## src/rtl/grey_pkg.sv

```systemverilog
// Shared types and the reference binary->Gray mapping.
//   state_t     : counter FSM states
//   bin2grey()  : b ^ (b >> 1), used by the encoder and by downstream checkers
package grey_pkg;

  // Widest code the helper function handles; callers cast in and out.
  localparam int unsigned GREY_MAX_W = 32;

  typedef enum logic [1:0] {
    IDLE = 2'd0,
    RUN  = 2'd1,
    DONE = 2'd2
  } state_t;

  // Gray code of a natural-binary value.
  function automatic logic [GREY_MAX_W-1:0] bin2grey(input logic [GREY_MAX_W-1:0] b);
    return b ^ (b >> 1);
  endfunction

endpackage

```

## src/rtl/nature2grey_cnt_if.sv

```systemverilog
// Valid/ready code stream between the counter and a Gray consumer.
//   out_vld : word valid (producer -> consumer)
//   out_rdy : consumer accepts word (consumer -> producer)
//   grey    : Gray code word
//   bin     : natural-binary value of the same word, for loopback checking
interface nature2grey_cnt_if #(
  parameter int unsigned WIDTH = 5
);

  logic             out_vld;
  logic             out_rdy;
  logic [WIDTH-1:0] grey;
  logic [WIDTH-1:0] bin;

  modport master (
    output out_vld,
    output grey,
    output bin,
    input  out_rdy
  );

  modport slave (
    input  out_vld,
    input  grey,
    input  bin,
    output out_rdy
  );

endinterface

```

## src/rtl/bin2grey_enc.sv

```systemverilog
// Combinational WIDTH-bit binary -> Gray encoder.
//   bin    : natural-binary input
//   grey_c : Gray code of bin (combinational)
module bin2grey_enc
  import grey_pkg::*;
#(
  parameter int unsigned WIDTH = 5
) (
  input  logic [WIDTH-1:0] bin,
  output logic [WIDTH-1:0] grey_c
);

  assign grey_c = WIDTH'(bin2grey(GREY_MAX_W'(bin)));

endmodule

```

## src/rtl/nature2grey_cnt.sv

```systemverilog
// Natural-binary up/down counter streaming its value as Gray code.
//   clk, rst_n : clock, async active-low reset
//   start      : enter RUN from IDLE/DONE, latching dir_up / mode_wrap
//   stop       : leave RUN after the next accepted word
//   dir_up     : 1 = count up, 0 = count down
//   mode_wrap  : 1 = wrap forever, 0 = stop in DONE after the terminal word
//   load       : preload count from load_val (IDLE/DONE only, wins over start)
//   load_val   : preload value
//   tc         : one-cycle pulse after the terminal word is accepted
//   busy       : FSM in RUN
//   strm       : out_vld/out_rdy/grey/bin code stream (master side)
module nature2grey_cnt
  import grey_pkg::*;
#(
  parameter int unsigned WIDTH = 5
) (
  input  logic               clk,
  input  logic               rst_n,
  input  logic               start,
  input  logic               stop,
  input  logic               dir_up,
  input  logic               mode_wrap,
  input  logic               load,
  input  logic [WIDTH-1:0]   load_val,
  output logic               tc,
  output logic               busy,
  nature2grey_cnt_if.master  strm
);

  localparam logic [WIDTH-1:0] MAX_VAL = '1;

  state_t           state;
  logic [WIDTH-1:0] count;
  logic [WIDTH-1:0] grey_q;
  logic             out_vld_q;
  logic             dir_l;
  logic             wrap_l;
  logic             stop_pend;

  logic [WIDTH-1:0] next_count_c;
  logic [WIDTH-1:0] next_grey_c;
  logic             xfer_c;
  logic             terminal_c;
  logic             stop_now_c;

  // Transfer, terminal detection and the next count value.
  always_comb begin
    xfer_c       = 1'b0;
    terminal_c   = 1'b0;
    stop_now_c   = 1'b0;
    next_count_c = count;

    xfer_c     = (state == RUN) && out_vld_q && strm.out_rdy;
    terminal_c = dir_l ? (count == MAX_VAL) : (count == '0);
    // A stop arriving together with the accepting handshake applies to that word.
    stop_now_c = stop_pend || stop;

    unique case (state)
      IDLE, DONE: begin
        if (load) begin
          next_count_c = load_val;
        end
      end
      RUN: begin
        if (xfer_c) begin
          next_count_c = dir_l ? (count + WIDTH'(1)) : (count - WIDTH'(1));
        end
      end
      default: begin
        next_count_c = count;
      end
    endcase
  end

  // Gray register is fed from the same next value as the binary count.
  bin2grey_enc #(
    .WIDTH (WIDTH)
  ) u_enc (
    .bin    (next_count_c),
    .grey_c (next_grey_c)
  );

  // Control FSM with count, code and status registers.
  always_ff @(posedge clk or negedge rst_n) begin
    if (!rst_n) begin
      state     <= IDLE;
      count     <= '0;
      grey_q    <= '0;
      out_vld_q <= 1'b0;
      tc        <= 1'b0;
      busy      <= 1'b0;
      stop_pend <= 1'b0;
      dir_l     <= 1'b1;
      wrap_l    <= 1'b1;
    end else begin
      count  <= next_count_c;
      grey_q <= next_grey_c;
      tc     <= 1'b0;

      unique case (state)
        IDLE: begin
          if (!load && start) begin
            state     <= RUN;
            out_vld_q <= 1'b1;
            busy      <= 1'b1;
            dir_l     <= dir_up;
            wrap_l    <= mode_wrap;
            stop_pend <= 1'b0;
          end
        end

        RUN: begin
          if (xfer_c) begin
            tc <= terminal_c;
            // stop outranks the one-shot DONE exit on a terminal word
            if (stop_now_c) begin
              state     <= IDLE;
              out_vld_q <= 1'b0;
              busy      <= 1'b0;
              stop_pend <= 1'b0;
            end else if (terminal_c && !wrap_l) begin
              state     <= DONE;
              out_vld_q <= 1'b0;
              busy      <= 1'b0;
            end
          end else if (stop) begin
            stop_pend <= 1'b1;
          end
        end

        DONE: begin
          if (load) begin
            state <= IDLE;
          end else if (start) begin
            state     <= RUN;
            out_vld_q <= 1'b1;
            busy      <= 1'b1;
            dir_l     <= dir_up;
            wrap_l    <= mode_wrap;
            stop_pend <= 1'b0;
          end
        end

        default: begin
          state     <= IDLE;
          out_vld_q <= 1'b0;
          busy      <= 1'b0;
          stop_pend <= 1'b0;
        end
      endcase
    end
  end

  assign strm.out_vld = out_vld_q;
  assign strm.grey    = grey_q;
  assign strm.bin     = count;

endmodule

```

## src/flat_wrapper.sv

```systemverilog
// flat-port wrapper written by rule: the top's interface ports become plain ports
module nature2grey_cnt_flat import grey_pkg::*;
#(
  parameter int unsigned WIDTH = 5
)
  (clk, rst_n, start, stop, dir_up, mode_wrap, load, load_val, tc, busy, strm_out_vld, strm_grey, strm_bin, strm_out_rdy);
  nature2grey_cnt_if #(.WIDTH(WIDTH)) strm_i ();
  input  logic clk;
  input  logic rst_n;
  input  logic start;
  input  logic stop;
  input  logic dir_up;
  input  logic mode_wrap;
  input  logic load;
  input  logic [WIDTH-1:0] load_val;
  output logic tc;
  output logic busy;
  output wire logic [$bits(strm_i.out_vld)-1:0] strm_out_vld;
  output wire logic [$bits(strm_i.grey)-1:0] strm_grey;
  output wire logic [$bits(strm_i.bin)-1:0] strm_bin;
  input wire logic [$bits(strm_i.out_rdy)-1:0] strm_out_rdy;
  assign strm_out_vld = strm_i.out_vld;
  assign strm_grey = strm_i.grey;
  assign strm_bin = strm_i.bin;
  assign strm_i.out_rdy = strm_out_rdy;
  nature2grey_cnt #(.WIDTH(WIDTH)) u_core (.clk(clk), .rst_n(rst_n), .start(start), .stop(stop), .dir_up(dir_up), .mode_wrap(mode_wrap), .load(load), .load_val(load_val), .tc(tc), .busy(busy), .strm(strm_i));
endmodule
```

## config.mk

```make
export PLATFORM = asap7
export DESIGN_NAME = nature2grey_cnt_flat
export DESIGN_NICKNAME = d
export VERILOG_FILES = /design/src/rtl/grey_pkg.sv /design/src/rtl/nature2grey_cnt_if.sv /design/src/rtl/bin2grey_enc.sv /design/src/rtl/nature2grey_cnt.sv /design/src/flat_wrapper.sv
export SDC_FILE = /design/constraint.sdc
export NUM_CORES = 1
export LEC_CHECK = 0
export ABC_AREA = 0
export BUFFER_PORTS_ARGS = -buffer_cell BUFx2_ASAP7_75t_R
export CAP_MARGIN = 40
export CORE_MARGIN = 1
export CORE_UTILIZATION = 45
export CORNER = TC
export CTS_CLUSTER_DIAMETER = 25
export DETAILED_ROUTE_END_ITERATION = 6
export PLACE_DENSITY = 0.67
export SLEW_MARGIN = 20
export SYNTH_ARGS = -nofsm -noshare
export SYNTH_HDL_FRONTEND = slang
export SYNTH_SLANG_ARGS = --single-unit
export TNS_END_PERCENT = 10
```

## constraint.sdc

```tcl
# times in ps, capacitances in fF
create_clock -name clk -period 510 [get_ports clk]
set_input_delay 102 -clock clk [delete_from_list [all_inputs] [get_ports clk]]
set_output_delay 102 -clock clk [all_outputs]
set_load 2 [all_outputs]
```

## asap7_excerpts/config.mk

```make
# From asap7/config.mk (excerpt)
# The design's config.mk overrides what is set with ?=.
export DONT_USE_CELLS          = *x1p*_ASAP7* *xp*_ASAP7*
export DONT_USE_CELLS          += SDF* ICG*
export IO_PLACER_H             ?= M4
export IO_PLACER_V             ?= M5
export PLACE_DENSITY ?= 0.60
export MIN_ROUTING_LAYER       ?= M2
export MIN_CLK_ROUTING_LAYER   ?= M4
export MAX_ROUTING_LAYER       ?= M7
```

## asap7_excerpts/tech.lef

```lef
# From asap7/lef/asap7_tech_1x_201209.lef (excerpt)
LAYER M2
  TYPE ROUTING ;
  DIRECTION HORIZONTAL ;
  WIDTH 0.018 ;
  PITCH 0.045 0.036 ;
END M2
LAYER M3
  TYPE ROUTING ;
  DIRECTION VERTICAL ;
  PITCH 0.036 ;
  WIDTH 0.018 ;
END M3
LAYER M4
  TYPE ROUTING ;
  DIRECTION HORIZONTAL ;
  PITCH 0.048 ;
  WIDTH 0.024 ;
END M4
LAYER M5
  TYPE ROUTING ;
  DIRECTION VERTICAL ;
  PITCH 0.048 ;
  WIDTH 0.024 ;
END M5
LAYER M6
  TYPE ROUTING ;
  DIRECTION HORIZONTAL ;
  PITCH 0.064 ;
  WIDTH 0.032 ;
END M6
LAYER M7
  TYPE ROUTING ;
  DIRECTION VERTICAL ;
  PITCH 0.064 ;
  WIDTH 0.032 ;
  TYPE ROUTING ;
  DIRECTION VERTICAL ;
END M7
# From asap7/lef/asap7sc7p5t_28_R_1x_220121a.lef (excerpt)
SITE asap7sc7p5t
  CLASS CORE ;
  SIZE 0.054 BY 0.270 ;
END asap7sc7p5t
```

## asap7_excerpts/setRC.tcl

```tcl
# From asap7/setRC.tcl (excerpt)
# kohm/um and fF/um, for estimates until the routed wires are extracted.
set_layer_rc -layer M2 -resistance 4.62311E-02 -capacitance 1.84542E-01
set_layer_rc -layer M3 -resistance 3.63251E-02 -capacitance 1.53955E-01
set_layer_rc -layer M4 -resistance 2.03083E-02 -capacitance 1.89434E-01
set_layer_rc -layer M5 -resistance 1.93005E-02 -capacitance 1.71593E-01
set_layer_rc -layer M6 -resistance 1.18619E-02 -capacitance 1.76146E-01
set_layer_rc -layer M7 -resistance 1.25311E-02 -capacitance 1.47030E-01
set_wire_rc -signal -resistance 3.23151E-02 -capacitance 1.73323E-01
set_wire_rc -clock -resistance 5.13971E-02 -capacitance 1.44549E-01
```

## asap7_excerpts/cells.lib

```liberty
/* An excerpt, not the whole library; the values are those that the flow read. Cells: for some kinds
   of gate, the type with the most instances after synthesis (run 1). It also covers part of the
   worst setup path after synthesis (run 1). Some of that path's arcs have their delay table, with
   only the index points near the path's slews and loads. Of an arc's conditions, only those that
   set its delay on the path are kept. The other tables are samples, cut to their first index
   points. Units and nominal conditions, the same in each file, are given once. Other cells,
   attributes and tables are omitted. */
/* asap7/lib/NLDM/asap7sc7p5t_AO_RVT_TT_nldm_211120.lib.gz */
library (asap7sc7p5t_AO_RVT_TT_nldm_211120) {
  delay_model : table_lookup;
  capacitive_load_unit (1,ff);
  leakage_power_unit : "1pW";
  time_unit : "1ps";
  voltage_unit : "1V";
  input_threshold_pct_fall : 50;
  input_threshold_pct_rise : 50;
  nom_temperature : 25;
  nom_voltage : 0.7;
  output_threshold_pct_fall : 50;
  output_threshold_pct_rise : 50;
  slew_lower_threshold_pct_fall : 10;
  slew_lower_threshold_pct_rise : 10;
  slew_upper_threshold_pct_fall : 90;
  slew_upper_threshold_pct_rise : 90;
  operating_conditions (PVT_0P7V_25C) {
    process : 1;
    temperature : 25;
    voltage : 0.7;
  }
  cell (AO32x1_ASAP7_75t_R) {
    area : 0.11664;
    leakage_power () {
      value : 118.948;
    }
    pin (Y) {
      direction : output;
      function : "(A1 * A2 * A3) + (B1 * B2)";
    }
    pin (A1) {
      direction : input;
      capacitance : 0.502399;
    }
    pin (A2) {
      direction : input;
      capacitance : 0.416872;
    }
    pin (A3) {
      direction : input;
      capacitance : 0.465327;
    }
    pin (B1) {
      direction : input;
      capacitance : 0.443051;
    }
    pin (B2) {
      direction : input;
      capacitance : 0.401133;
    }
  }
}
/* asap7/lib/NLDM/asap7sc7p5t_INVBUF_RVT_TT_nldm_220122.lib.gz */
library (asap7sc7p5t_INVBUF_RVT_TT_nldm_211120) {
  lu_table_template (delay_template_7x7_x1) {
    variable_1 : input_net_transition;
    variable_2 : total_output_net_capacitance;
  }
  cell (BUFx6f_ASAP7_75t_R) {
    area : 0.1458;
    pin (Y) {
      direction : output;
      function : "A";
      timing () {
        related_pin : "A";
        timing_sense : positive_unate;
        timing_type : combinational;
        cell_rise (delay_template_7x7_x1) {
          index_1 ("5, 10, 20");
          index_2 ("2.88, 5.76, 11.52");
          values ( \
            "14.6889, 17.1104, 21.3629", \
            "16.4199, 18.8364, 23.095", \
            "19.7255, 22.1322, 26.3731" \
          );
        }
      }
    }
    pin (A) {
      direction : input;
      capacitance : 1.20287;
    }
  }
  cell (INVx1_ASAP7_75t_R) {
    area : 0.04374;
    leakage_power () {
      value : 51.1588;
    }
    pin (Y) {
      direction : output;
      function : "!A";
    }
    pin (A) {
      direction : input;
      capacitance : 0.619928;
    }
  }
}
/* asap7/lib/NLDM/asap7sc7p5t_OA_RVT_TT_nldm_211120.lib.gz */
library (asap7sc7p5t_OA_RVT_TT_nldm_211120) {
  lu_table_template (delay_template_7x7_x1) {
    variable_1 : input_net_transition;
    variable_2 : total_output_net_capacitance;
  }
  cell (OAI21x1_ASAP7_75t_R) {
    area : 0.11664;
    pin (Y) {
      direction : output;
      function : "(!A1 * !A2) + (!B)";
      timing () {
        related_pin : "B";
        timing_sense : negative_unate;
        timing_type : combinational;
        when : "(!A1 * A2)";
        cell_rise (delay_template_7x7_x1) {
          index_1 ("20, 40");
          index_2 ("0.72, 1.44, 2.88");
          values ( \
            "10.0604, 12.2765, 15.8883", \
            "13.3827, 16.5399, 21.5145" \
          );
        }
      }
    }
    pin (A1) {
      direction : input;
      capacitance : 1.1124;
    }
    pin (A2) {
      direction : input;
      capacitance : 0.952497;
    }
    pin (B) {
      direction : input;
      capacitance : 1.25069;
    }
  }
}
/* asap7/lib/NLDM/asap7sc7p5t_SEQ_RVT_TT_nldm_220123.lib */
library (asap7sc7p5t_SEQ_RVT_TT_nldm_220123) {
  lu_table_template (delay_template_7x7) {
    variable_1 : input_net_transition;
    variable_2 : total_output_net_capacitance;
  }
  power_lut_template (passive_power_template_7x1) {
    variable_1 : input_transition_time;
  }
  cell (DFFASRHQNx1_ASAP7_75t_R) {
    area : 0.37908;
    leakage_power () {
      value : 288.555;
    }
    pin (QN) {
      direction : output;
      function : "IQN";
      timing () {
        related_pin : "CLK";
        timing_sense : non_unate;
        timing_type : rising_edge;
        cell_fall (delay_template_7x7) {
          index_1 ("5, 10");
          index_2 ("1.44, 2.88");
          values ( \
            "58.133, 67.2161", \
            "59.8579, 68.9454" \
          );
        }
      }
    }
    pin (CLK) {
      direction : input;
      capacitance : 0.462899;
      internal_power () {
        when : "(!D * !RESETN * !SETN * !QN)";
        rise_power (passive_power_template_7x1) {
          index_1 ("5, 10, 20");
          values ( \
            "0.267014, 0.264108, 0.259228" \
          );
        }
      }
    }
    pin (D) {
      direction : input;
      capacitance : 0.561679;
    }
    pin (RESETN) {
      direction : input;
      capacitance : 0.73979;
    }
    pin (SETN) {
      direction : input;
      capacitance : 1.07945;
    }
    ff (IQN,IQNN) {
      clear : "!SETN";
      clocked_on : "CLK";
      next_state : "!D";
      preset : "!RESETN";
    }
  }
}
/* asap7/lib/NLDM/asap7sc7p5t_SIMPLE_RVT_TT_nldm_211120.lib.gz */
library (asap7sc7p5t_SIMPLE_RVT_TT_nldm_211120) {
  lu_table_template (delay_template_7x7_x1) {
    variable_1 : input_net_transition;
    variable_2 : total_output_net_capacitance;
  }
  cell (FAx1_ASAP7_75t_R) {
    area : 0.20412;
    pin (CON) {
      direction : output;
      function : "(!A * !B) + (!A * !CI) + (!B * !CI)";
      timing () {
        related_pin : "CI";
        timing_sense : negative_unate;
        timing_type : combinational;
        when : "(A * !B)";
        cell_fall (delay_template_7x7_x1) {
          index_1 ("10, 20, 40, 80");
          index_2 ("0.72, 1.44, 2.88");
          values ( \
            "15.781, 20.0678, 28.4641", \
            "18.8853, 23.1991, 31.6901", \
            "24.4416, 29.6789, 38.1638", \
            "31.9266, 38.7484, 50.0536" \
          );
        }
      }
    }
    pin (SN) {
      direction : output;
      function : "(A * B * !CI) + (A * !B * CI) + (!A * B * CI) + (!A * !B * !CI)";
    }
    pin (A) {
      direction : input;
      capacitance : 1.82696;
    }
    pin (B) {
      direction : input;
      capacitance : 1.99671;
    }
    pin (CI) {
      direction : input;
      capacitance : 1.49446;
    }
  }
  cell (XNOR2x1_ASAP7_75t_R) {
    area : 0.17496;
    pin (Y) {
      direction : output;
      function : "(A * B) + (!A * !B)";
      timing () {
        related_pin : "A";
        timing_sense : positive_unate;
        timing_type : combinational;
        when : "B";
        cell_rise (delay_template_7x7_x1) {
          index_1 ("5, 10");
          index_2 ("0.72, 1.44");
          values ( \
            "19.0603, 21.209", \
            "20.4798, 22.534" \
          );
        }
      }
    }
    pin (A) {
      direction : input;
      capacitance : 1.51956;
    }
    pin (B) {
      direction : input;
      capacitance : 1.51635;
    }
  }
}
```

Word level (Yosys, flattened, before mapping)
Cells that the tools add are included.
{"block": "totals", "ff_bits": 17, "elab_cells": 73}
{"block": "classes", "n_addsub": 2, "reduce_logical": 15, "bitwise_logic": 1, "eq_ne": 11, "n_mux": 36}
{"op": "$mux W1", "n": 21}
{"op": "$mux W5", "n": 3}
{"op": "$mux W2", "n": 6}
{"op": "$pmux W5 S2", "n": 1}
{"op": "$reduce_and A5 Y1", "n": 2}
{"op": "$reduce_and A4 Y1", "n": 2}
{"op": "$ne A3 B2 Y1 const B", "n": 2}
{"op": "$ne A3 B3 Y1 const B", "n": 2}
{"op": "$pmux W1 S3", "n": 2}
{"op": "$pmux W2 S3", "n": 1}
{"op": "$add A5 B1 Y5 const B", "n": 1}
{"op": "$eq A5 B5 Y1 const B", "n": 1}
{"op": "$logic_not A5 Y1", "n": 1}
{"op": "$sub A5 B1 Y5 const B", "n": 1}
{"op": "$xor A5 B4 Y5", "n": 1}
{"op": "$logic_and A1 B1 Y1", "n": 4}
{"op": "$ne A2 B1 Y1 const B", "n": 2}
{"op": "$ne A2 B2 Y1 const B", "n": 2}
{"op": "$pmux W1 S2", "n": 2}
{"op": "$eq A2 B1 Y1 const B", "n": 1}
{"op": "$eq A2 B2 Y1 const B", "n": 1}
{"op": "$logic_not A1 Y1", "n": 2}
{"op": "$logic_not A2 Y1", "n": 1}
{"op": "$reduce_bool A2 Y1", "n": 1}
{"op": "other kinds (2)", "n": 2}

Logic depth before layout (Yosys ltp)
Gate-level depths: netlist (run 1).
{"block": "depth", "word_depth": 7, "mapped_depth": 10, "mapped_depth_nobuf": 9}

Cells and area by module
Synthesis (run 1) repeated with hierarchy kept, for this count alone.
{"block": "hier_totals", "cells_unflattened": 107, "hier_area_um2": 14.988}
{"mod": "nature2grey_cnt", "cells_per_inst": 102, "area_per_inst_um2": 14.216, "instances": 1}
{"mod": "bin2grey_enc", "cells_per_inst": 5, "area_per_inst_um2": 0.773, "instances": 1}

Worst setup path before layout (run 1)
Ideal clock, no wire load.
{"block": "synth_timing", "kind": "reg2reg", "from": "register u_core.count[1] (netlist: u_core.strm.bin[1])", "to": "register u_core.grey_q[3] (netlist: u_core.strm.grey[3])", "setup_slack_ps": 156.7, "n_path_buf": 1, "stages_incl_launch_ff": 11, "period_less_slack_ps": 353.3, "arrival_ps": 330.0, "required_time_ps": 486.7, "cell_sequence": "DFFASRHQNx1 > INVx1 > FAx1 > INVx1 > FAx1 > XNOR2x1 > OR5x1 > OAI21x1 > AO21x2 > BUFx6f > XNOR2x1"}
{"block": "synth_via", "elab_chain_cells": 5, "word_cells_on_any_way": 6, "classes_between": "2 x add/sub; 3 x mux; 1 x bitwise"}
{"element": "start: declaration", "line": "nature2grey_cnt.sv:33", "text": "logic [WIDTH-1:0] count;"}
{"element": "start signal: assignment", "line": "nature2grey_cnt.sv:96", "text": "count <= next_count_c;"}
{"element": "$sub A5 B1 Y5 or $add A5 B1 Y5 (tied branches)", "line": "nature2grey_cnt.sv:66", "text": "next_count_c = dir_l ? (count + WIDTH'(1)) : (count - WIDTH'(1));"}
{"element": "$mux W5 (*)", "line": "nature2grey_cnt.sv:66"}
{"element": "$mux W5 (*)", "line": "nature2grey_cnt.sv:65", "text": "if (xfer_c) begin"}
{"element": "$pmux W5 S2 (*)", "line": "nature2grey_cnt.sv:58", "text": "unique case (state)"}
{"element": "named net u_core.next_count_c[3]", "line": "nature2grey_cnt.sv:40", "text": "logic [WIDTH-1:0] next_count_c;"}
{"element": "$xor A5 B4 Y5 (*)", "line": "grey_pkg.sv:17", "text": "return b ^ (b >> 1);"}
{"element": "named net u_core.next_grey_c[3]", "line": "nature2grey_cnt.sv:41", "text": "logic [WIDTH-1:0] next_grey_c;"}
{"element": "end signal: assignment", "line": "nature2grey_cnt.sv:97", "text": "grey_q <= next_grey_c;"}
{"element": "end: declaration", "line": "nature2grey_cnt.sv:34", "text": "logic [WIDTH-1:0] grey_q;"}
Mark *: on every way through the listed nets, which the timed path passes. The rest lies on a longest branch.
A chain may end at the register's enable or synchronous reset.

Final worst setup path (run 1)
{"block": "layout_timing", "from": "register u_core.dir_l", "to": "register u_core.grey_q[3] (netlist: u_core.strm.grey[3])"}
{"block": "layout_via", "elab_chain_cells": 4}
{"element": "start: declaration", "line": "nature2grey_cnt.sv:36", "text": "logic dir_l;"}
{"element": "start signal: assignment", "line": "nature2grey_cnt.sv:106", "text": "dir_l <= dir_up;"}
{"element": "start signal: assignment", "line": "nature2grey_cnt.sv:138", "text": "dir_l <= dir_up;"}
{"element": "$mux W5", "line": "nature2grey_cnt.sv:66"}
{"element": "$mux W5", "line": "nature2grey_cnt.sv:65"}
{"element": "$pmux W5 S2", "line": "nature2grey_cnt.sv:58"}
{"element": "$xor A5 B4 Y5", "line": "grey_pkg.sv:17"}
{"element": "named net u_core.next_grey_c[3]", "line": "nature2grey_cnt.sv:41"}
The timed path passes the listed nets, and every way through them passes these cells.

Cells and area after synthesis (run 1), for the excerpt's cell types
{"cell_type": "INVx1", "n": 19, "total_area_um2": 0.831}
{"cell_type": "DFFASRHQNx1", "n": 16, "total_area_um2": 6.065}
{"cell_type": "AO32x1", "n": 5, "total_area_um2": 0.583}
{"cell_type": "BUFx6f", "n": 4, "total_area_um2": 0.583}
{"cell_type": "FAx1", "n": 2, "total_area_um2": 0.408}
{"cell_type": "XNOR2x1", "n": 2, "total_area_um2": 0.350}
{"cell_type": "OAI21x1", "n": 2, "total_area_um2": 0.233}
{"cell_type": "types not in the excerpt (22)", "n": 44, "total_area_um2": 4.695}
{"cell_type": "all cells", "n": 94, "total_area_um2": 13.749}

Cell delays on the worst setup path before layout (run 1)
Ideal clock, no wire load.
{"block": "synth_launch", "kind": "reg2reg", "launch_clk_at_ps": 0.0}
{"cell_type": "DFFASRHQNx1", "arc": "CLK to QN", "edges": "rise to fall", "input_transition_ps": 0.0, "fanout": 3, "load_fF": 2.39, "cell_delay_ps": 62.4, "out_arrival_ps": 62.4}
{"cell_type": "INVx1", "arc": "A to Y", "edges": "fall to rise", "input_transition_ps": 34.7, "fanout": 3, "load_fF": 4.55, "cell_delay_ps": 33.1, "out_arrival_ps": 95.5}
{"cell_type": "FAx1", "arc": "B to CON", "edges": "rise to fall", "input_transition_ps": 45.8, "fanout": 2, "load_fF": 1.21, "cell_delay_ps": 30.8, "out_arrival_ps": 126.3}
{"cell_type": "INVx1", "arc": "A to Y", "edges": "fall to rise", "input_transition_ps": 44.8, "fanout": 2, "load_fF": 2.05, "cell_delay_ps": 24.9, "out_arrival_ps": 151.3}
{"cell_type": "FAx1", "arc": "CI to CON", "edges": "rise to fall", "input_transition_ps": 29.1, "fanout": 1, "load_fF": 1.52, "cell_delay_ps": 26.6, "out_arrival_ps": 177.9}
{"cell_type": "XNOR2x1", "arc": "A to Y", "edges": "fall to fall", "input_transition_ps": 47.2, "fanout": 2, "load_fF": 0.97, "cell_delay_ps": 30.1, "out_arrival_ps": 208.0}
{"cell_type": "OR5x1", "arc": "E to Y", "edges": "fall to fall", "input_transition_ps": 22.3, "fanout": 1, "load_fF": 1.25, "cell_delay_ps": 52.1, "out_arrival_ps": 260.1}
{"cell_type": "OAI21x1", "arc": "B to Y", "edges": "fall to rise", "input_transition_ps": 20.3, "fanout": 1, "load_fF": 0.57, "cell_delay_ps": 9.6, "out_arrival_ps": 269.7}
{"cell_type": "AO21x2", "arc": "A2 to Y", "edges": "rise to rise", "input_transition_ps": 15.4, "fanout": 1, "load_fF": 1.20, "cell_delay_ps": 22.9, "out_arrival_ps": 292.6}
{"cell_type": "BUFx6f", "arc": "A to Y", "edges": "rise to rise", "input_transition_ps": 11.4, "fanout": 3, "load_fF": 3.57, "cell_delay_ps": 17.5, "out_arrival_ps": 310.1}
{"cell_type": "XNOR2x1", "arc": "A to Y", "edges": "rise to rise", "input_transition_ps": 9.6, "fanout": 1, "load_fF": 0.56, "cell_delay_ps": 19.9, "out_arrival_ps": 330.0}
{"block": "synth_capture", "arrival_ps": 330.0, "required_time_ps": 486.7, "setup_slack_ps": 156.7}

==> metrics, run 1 <==
asr flop ratio synth 100%; LEAKAGE 9.53 nW; buffer count from post-CTS setup fixing 0; # resized after CTS 0; drt pass-1 iters 2; Worst VDD drop 5.94 mV; via count 937; Clk pin slew, worst setup/hold paths 26 ps; Setup TNS 0 ps; Placeable Area 29.5 µm²; Final Routed Wirelength 241 µm; Max Freq 2.76 GHz; commonest cells after routing, fill and taps aside BUFx2 (28), INVx1 (19), DFFASRHQNx1 (16), TIEHIx1 (16), AO32x1 (5); pin count of the biggest net entering global routing 17; Mapped Area 13.7 µm²; post-route ant nets 0; Yosys reg bits 16; share of cells above drive strength 1 30.0%; pwr dens roughly 13000 nW/µm²; Nets 147; vias in the first global route 952; Initial Util 46.7%; CTS root buf BUFx2; M3 routed WL 118 µm; simple-gate share of the synthesized area 17.8%; CTS tree built; CP Capture Type flip-flop; CTS Buf Count 3; clk sinks 16; Slew Limit Fails 0; WL M2 91 µm; WP data required 535 ps; commonest non-fill, non-tap cell in the layout BUFx2; min Tclk post-route 363 ps; Seq/Total Area, Yosys 44.1%; synthesized instance count between 90 and 100; std cell rows 20; first-pass GRT wire length 407 µm; post-synthesis adder-cell area fraction under 10%; Arr. time, crit path 388 ps; I/O pin count 26; DR DRC count 0; Slew HR 70.6%; prevailing post-synth register cell DFFASRHQNx1; main combinational cell family by area after synthesis simple AND/OR/NAND/NOR gates; Setup Crit Path Kind flip-flop to flip-flop; syn_area_per_cell approximately 0.15 µm²; Die Height around 7.5 µm; synth unique cells 29; # port buffers 25; routed len/inst 1.42 µm; wire length on M4 21 µm; die area 56.7 µm²; status finished clean; dpl hpwl 196 µm; via/cell ratio 5.51; actual slew at the worst max-slew pin 94.0 ps; RSZ-0062 raised after global routing false; worst-path maximum fanout 7; DRT iter0 DRCs 24; CP max stage cell DFFASRHQNx1; DIE WIDTH ~7.5 µm; Compound-Gate Fraction of Synth Area roughly 16%; CP Launch Type flip-flop; synth warn 1; grt total ovfl 0; cells along the critical path FAx1 -> INVx1 -> FAx1 -> XNOR2x1 -> OR5x1 -> OAI21x1 -> AO21x2 -> XNOR2x1; Post-CTS Hold Buffers 0; xor and xnor area share after synthesis ~6.4%; max incr delay on CP 100 ps; Final Wtd Congestion 0.482; Crit path max-delay family flip-flops; Layout area overhead 22.2%; WP buf/inv 1; n_diodes 0; CTS H-Tree Depth 1; worst hold slack 61.9 ps; GRT Total Usage 5.47%; Worst Hold Class input port to async pin; MaxCap Viol Count 0; clock latency on the worst-skew pair 43 ps; Final Cycle Share a little under three quarters; endpoints failing hold 0; final setup violating endpoints 0; CTS Buffer Depth 2; skew final 3.02 ps; fin util a little under three fifths
[flip-flops by register name, summed over array words and instances (netlist names)]
signal and cells:
u_core.tc 1, u_core.wrap_l 1, u_core.strm.bin 5, u_core.busy 1
u_core.strm.grey 4, u_core.stop_pend 1, u_core.state 2, u_core.dir_l 1
[routing by layer]
metal,up-vias,track usage (%),part of all wire (%)
M2,508,11.4,38
M1,356,-,-
M3,56,11.1,49
M6,0,0,0
M7,-,0,0
M4,17,2.08,8.7
M5,0,2.35,3.7
[logic make-up (layout without fill, tap and decap cells)]
group	after synthesis	count (layout)
buffers and inverters	27	48
DFF	16	16
other	1	16
adders and majority gates	2	2
AOI/OAI and AO/OA	19	19
xor gates and xnor gates	5	5
and+or+nand+nor	24	24
[cell usage after synthesis, drive strengths merged (3+ instances only)]
cell       number  area share [%]
AND2            3             1.9
AND3            3             1.9
INV            20             6.7
AO32            5             4.2
NOR2            3             1.9
NAND2           3             1.9
XOR2            3             3.8
BUF             7             5.9
AND4            3             2.2
DFFASRHQN      16              44
AO21            7             4.9
[area by class of cell]
| type | count | area, µm² |
|---|---|---|
| clock buffers | 3 | 0.219 |
| well taps | 40 | 1.17 |
| repair buffers | 25 | 1.82 |
| inverters | 20 | 0.919 |
| flip-flops and latches | 16 | 6.07 |
| multi-input cells | 50 | 5.90 |
| fillers | 176 | 12.7 |
| tie cells | 16 | 0.700 |
[power by group]
group,internal (mW),switching [mW]
combinational,0.0588,0.0623
clock,0.00612,0.0107
sequential,0.0614,0.0211
[metrics by stage]
stage                     cells  area [µm²]  worst slack (ps)  power, mW
after floorplan             109        14.4               157      0.194
after global placement      167        16.6               157      0.204
after detailed placement    167        16.6               149      0.205
after CTS                   170        16.8               147      0.222
after global routing        170        16.8               136      0.229
final                       170        16.8               147      0.220
[worst paths after layout]
check	start	endpoint	slack [ps]	cells after the start
worst max register to register	u_core.dir_l$_DFFE_PN1P_	u_core.strm.grey[3]$_DFF_PN0_	147	8
worst min-delay path	rst_n	u_core.strm.grey[3]$_DFF_PN0_	62	1
worst max-delay path	u_core.dir_l$_DFFE_PN1P_	u_core.strm.grey[3]$_DFF_PN0_	147	8
min in group clk	u_core.stop_pend$_DFFE_PN0P_	u_core.stop_pend$_DFFE_PN0P_	74	2
max in group asynchronous	rst_n	u_core.wrap_l$_DFFE_PN1P_	404	1
worst min register to register	u_core.stop_pend$_DFFE_PN0P_	u_core.stop_pend$_DFFE_PN0P_	74	2
Power figures use the tool's default switching activity.
==> run 2: changes to the inputs <==
- PLACE_DENSITY: 0.67 -> 0.7
- clock period: 510 -> 290 ps (I/O delays scaled with it)
==> run 2 against run 1 <==
Net effect: the flow now finishes with violations (negative setup slack); non-clock buffer count is 9 higher; die area is the same; sequential power is 60% higher; clock-buffer cell count unchanged; cell count rose by 5.3%; register-to-register slack got worse by 170 ps; via count up 4.7%; hold slack lost 45 ps; fmax increased by 14%; largest cell class unchanged.
==> metrics, run 2 (synthesized netlist as in run 1, its figures left out) <==
worst hold slack 17.3 ps (-44.6 ps); Final Cycle Share 109% (+38 points); Slew Limit Fails 0 (unchanged); Setup Crit Path Kind flip-flop to flip-flop; share of cells above drive strength 1 36.0% (+6.0 points); fillers 175 (-0.57%); status complete, but fails checks; Worst Hold Class input port to async pin; actual slew at the worst max-slew pin 74.4 ps (-19.6 ps); MaxCap Viol Count 0 (unchanged); CTS root buf BUFx2; Slew HR 76.8% (+6.1 points); fin util 59.8% (+2.8 points); Nets 156 (+6.1%); area of the multi-input gates 5.90 µm² (unchanged); M3 routed WL 117 µm (-0.85%); min Tclk post-route 317 ps (-45.7 ps); DRT iter0 DRCs 7 (-71%); Setup TNS -55.5 ps (-55.5 ps); n_diodes 0 (unchanged); I/O pin count 26 (unchanged); RSZ-0062 raised after global routing true; Layout area overhead 28.1%; Setup WS post-layout -26.9 ps (-174 ps); drt pass-1 iters 2 (unchanged); via count 981 (+4.7%); CTS Buffer Depth 2 (unchanged); Max Freq 3.16 GHz (+14%); Final Routed Wirelength 238 µm (-1.2%); clk sinks 16 (unchanged); CTS H-Tree Depth 1 (unchanged); skew final 4.35 ps (+1.34 ps); commonest cells after routing, fill and taps aside BUFx2 (28), INVx1 (17), DFFASRHQNx1 (16), TIEHIx1 (16), BUFx3 (9); dpl hpwl 193 µm (-1.7%); Final Wtd Congestion 0.471 (-2.2%); die area 56.7 µm² (unchanged); Die Height 7.53 µm (unchanged); Placeable Area 29.5 µm² (unchanged); wire length on M4 21 µm (unchanged); Clk pin slew, worst setup/hold paths 28 ps (+2 ps); final setup violating endpoints 3 (+3); worst-path maximum fanout 3 (-4); routed len/inst 1.33 µm (-6.2%); first-pass GRT wire length 401 µm (-1.5%); via/cell ratio 5.48 (-0.57%); CTS Buf Count 3 (unchanged); # port buffers 25 (unchanged); post-route ant nets 0 (unchanged); CTS tree built; pwr dens 23500 nW/µm² (+79%); clock latency on the worst-skew pair 43 ps (about the same); Initial Util 46.7% (unchanged); Arr. time, crit path 344 ps (-44 ps); CP Capture Type flip-flop; dpl ws -31.9 ps (-180 ps); DR DRC count 0 (unchanged); failing checks negative setup slack; vias in the first global route 957 (+0.53%); pin count of the biggest net entering global routing 17 (unchanged); Worst VDD drop 11.0 mV (+85%); Reg area 6.07 µm² (unchanged); std cell rows 20 (unchanged); endpoints failing hold 0 (unchanged); WL M2 87 µm (-4.4%); commonest non-fill, non-tap cell in the layout BUFx2; LEAKAGE 10.6 nW (+11%); max reg flops 5 (unchanged); DIE WIDTH 7.53 µm (unchanged); CP Launch Type flip-flop; grt total ovfl 0 (unchanged); WP data required 317 ps (-218 ps); GRT Total Usage 5.43% (-0.039 points); # resized after CTS 0 (unchanged)
[run 2: cell count changes in the layout (fill, tap and decap cells not counted)]
cell | previous run | this run
INVx2 | 0 | 2
BUFx3 | 0 | 9
INVx1 | 19 | 17
[run 2: worst paths after layout]
check / start / endpoint / slack [ps] / cells past startpoint
max in group asynchronous: rst_n / u_core.wrap_l$_DFFE_PN1P_ / 229 / 1
min in group clk: mode_wrap / u_core.wrap_l$_DFFE_PN1P_ / 31 / 2
hold / removal: rst_n / u_core.strm.bin[4]$_DFF_PN0_ / 17 / 1
setup reg to reg: u_core.strm.bin[0]$_DFF_PN0_ / u_core.strm.grey[3]$_DFF_PN0_ / -27 / 9
hold reg to reg: u_core.stop_pend$_DFFE_PN0P_ / u_core.stop_pend$_DFFE_PN0P_ / 73 / 2
setup / recovery: u_core.strm.bin[0]$_DFF_PN0_ / u_core.strm.grey[3]$_DFF_PN0_ / -27 / 9
[run 2: power breakdown]
group,internal [mW],leakage [nW],switching [mW]
clock network,0.0108,0.205,0.0191
registers,0.108,2.71,0.0237
logic,0.125,7.64,0.128
total,0.244,10.6,0.170
[run 2: critical path, stage by stage, from the launching register on]
cell and delay, ps:
DFFASRHQNx1 69, INVx2 18, FAx1 25, INVx1 23, FAx1 27, XNOR2x1 28, OR5x1 49, OAI21x1 10
AO21x2 29, XNOR2x1 24
[run 2: area by class of cell]
| cell class | count | share of cell area (%) |
|---|---|---|
| Clock buffer | 3 | 1.24 |
| Inverter | 20 | 5.38 |
| Multi-Input combinational cell | 50 | 33.5 |
| Sequential cell | 16 | 34.4 |
| Tap cell | 40 | 6.62 |
| Tie cell | 16 | 3.97 |
| Timing Repair Buffer | 34 | 14.8 |
[run 2: stage by stage]
step | instances | cell area (µm²) | power [mW]
floorplan | 109 | 14.4 | 0.342
global placement | 174 | 17.2 | 0.379
detailed placement | 174 | 17.2 | 0.382
CTS | 179 | 17.6 | 0.417
global route | 179 | 17.6 | 0.431
finish | 179 | 17.6 | 0.414
[run 2: per-layer routing]
layer	part of all wire, %	track usage, %
M2	37	11.6
M3	49	10.4
M4	8.8	1.94
M5	5.0	2.86
M6	0	0
M7	0	0
[run 2: repair_timing]
action / in CTS / in global routing
pin swaps: 3 / 1
endpoints found under the setup margin: 3 / 4
hold endpoints to repair: 0 / 0
hold buffers: 0 / 0
setup buffers: 2 / 0
==> run 3: changes to the inputs <==
- RECOVER_POWER: default -> 50
- SKIP_CTS_REPAIR_TIMING: default -> 1
- clock period: 290 -> 250 ps (I/O delays scaled with it)
==> run 3 against run 2 <==
Net effect: the run still ends with negative setup slack unresolved; clock power up 16%; utilization up 1.8 points; combinational power up 23%; die area unchanged; sequential share of layout area down 1.0 points; hold slack worse by 8.5 ps; critical path type unchanged; critical endpoint unchanged; largest cell class unchanged; largest power group unchanged.
==> metrics, run 3 (synthesized netlist as in run 1, its figures left out) <==
Overall Power 0.499 mW (+21%); Layout area overhead 31.9%; commonest cells after routing, fill and taps aside BUFx2 (29), INVx1 (17), DFFASRHQNx1 (16), TIEHIx1 (16), BUFx3 (14); MaxCap Viol Count 0 (unchanged); vias in the first global route 985 (+2.9%); dpl ws -81.1 ps (-49.2 ps); Clk pwr share 6.9% (-0.3 points); Final Cycle Share 129% (+19 points); CP max stage cell DFFASRHQNx1; Sw Share 40.6% (-0.48 points); failing checks negative setup slack; CTS Buf Count 3 (unchanged); Register-to-Register Path Depth 9 (unchanged); CP Capture Type flip-flop; worst hold slack 8.80 ps (-8.48 ps); register share of total power 30.6% (-1.2 points); M3 routed WL 126 µm (+7.7%); Initial Util 46.7% (unchanged); Slew HR 77.1% (+0.37 points); Die Height 7.53 µm (unchanged); Clk pin slew, worst setup/hold paths 27 ps (about the same); min Tclk post-route 322 ps (+4.88 ps); CTS tree built; DIE WIDTH 7.53 µm (unchanged); Nets 162 (+3.8%); CP Launch Type flip-flop; final setup violating endpoints 6 (+3); Placeable Area 29.5 µm² (unchanged); Worst VDD drop 13.2 mV (+20%); drt pass-1 iters 2 (unchanged); global route hottest layer M2; status complete, but fails checks; share of cells above drive strength 1 39.3% (+3.3 points); Setup Crit Path Kind flip-flop to flip-flop; LEAKAGE 11.3 nW (+6.9%); GRT Total Usage 5.68% (+0.25 points); pin count of the biggest net entering global routing 17 (unchanged); first-pass GRT wire length 416 µm (+3.7%); I/O pin count 26 (unchanged); Worst Hold Class input port to async pin; max reg flops 5 (unchanged); clk sinks 16 (unchanged); n_diodes 0 (unchanged); Setup WS post-layout -71.8 ps (-44.9 ps); fin util 61.6% (+1.8 points); GR Layer Usage M4 1.65% (-0.29 points); CTS Buffer Depth 2 (unchanged); endpoints failing hold 0 (unchanged); via/cell ratio 5.44 (-0.78%); worst-path maximum fanout 3 (unchanged); dpl hpwl 203 µm (+5.3%); CTS H-Tree Depth 1 (unchanged); RSZ-0062 raised after global routing true; WP data required 276 ps (-41 ps); CTS root buf BUFx2; routed len/inst 1.38 µm (+3.7%); WL M2 88 µm (+1.1%); P_int 0.296 mW (+22%); M3 GRT Util 11.3% (+0.87 points); actual slew at the worst max-slew pin 73.2 ps (-1.17 ps); std cell rows 20 (unchanged); via count 1006 (+2.5%); P_sw 0.203 mW (+19%); Max Freq 3.11 GHz (-1.5%); Final Wtd Congestion 0.473 (+0.36%); Arr. time, crit path 348 ps (+4 ps); DR DRC count 0 (unchanged); clock latency on the worst-skew pair 43 ps (about the same); pwr dens 27500 nW/µm² (+17%); max incr delay on CP 73 ps (+5 ps); skew final 3.58 ps (-0.774 ps); cells along the critical path INVx2 -> FAx1 -> INVx1 -> FAx1 -> XNOR2x1 -> OR5x1 -> OAI21x1 -> AO21x2 -> XNOR2x1; Slew Limit Fails 0 (unchanged); # port buffers 25 (unchanged); Comb power frac 62.4% (+1.4 points); commonest non-fill, non-tap cell in the layout BUFx2; post-route ant nets 0 (unchanged); die area 56.7 µm² (unchanged); wire length on M4 26 µm (+24%); DRT iter0 DRCs 15 (+8); grt total ovfl 0 (unchanged); Final Routed Wirelength 255 µm (+7.1%); M2 Track Usage GR 11.7% (+0.13 points)
[run 3: cell count changes in the layout (fill, tap and decap cells not counted), sizes merged]
cell,change
BUF,+6
[run 3: cell type report]
class,count,area (µm²)
tap,40,1.17
tie,16,0.700
inverter,20,0.948
timing repair buffer,40,3.12
fill,184,11.3
sequential,16,6.07
clock buffer,3,0.219
multi-input combinational,50,5.92
[run 3: worst paths after layout]
check / start / endpoint / slack [ps]
max reg2reg: u_core.strm.bin[1]$_DFF_PN0_ / u_core.strm.grey[3]$_DFF_PN0_ / -72
max: u_core.strm.bin[1]$_DFF_PN0_ / u_core.strm.grey[3]$_DFF_PN0_ / -72
max in group asynchronous: rst_n / u_core.wrap_l$_DFFE_PN1P_ / 196
min reg2reg: u_core.stop_pend$_DFFE_PN0P_ / u_core.stop_pend$_DFFE_PN0P_ / 72
min: rst_n / u_core.strm.grey[3]$_DFF_PN0_ / 9
min in group clk: mode_wrap / u_core.wrap_l$_DFFE_PN1P_ / 24
[run 3: power groups by stage]
stage          clock, mW  combinational (mW)  sequential, mW
4_1_cts           0.0357               0.298           0.154
3_3_place_gp           0               0.294           0.155
3_5_place_dp           0               0.297           0.156
5_1_grt           0.0380               0.325           0.155
2_1_floorplan          0               0.235           0.162
6_report          0.0346               0.312           0.153
[run 3: critical path: cells and delay by family, from the launching register on]
| family | cells | cell delay, ps |
|---|---|---|
| AOI/OAI and AO/OA | 2 | 38 |
| xor gates and xnor gates | 2 | 52 |
| adders and majority gates | 2 | 51 |
| buffers and inverters | 2 | 41 |
| DFF | 1 | 73 |
| and+or+nand+nor | 1 | 49 |
[run 3: metal layers]
layer	share of wire (%)	vias up
M4	10	18
M3	49	62
M1	-	383
M2	35	543
M5	5.5	0
M6	0	0
M7	0	-
[run 3: stage by stage]
step                      instance area, µm²  TNS, ps  cells
after global routing                    18.1     -316    185
after floorplan                         14.4     -435    109
final                                   18.1     -276    185
after CTS                               17.8     -325    181
after detailed placement                17.6     -324    178
after global placement                  17.6     -285    178
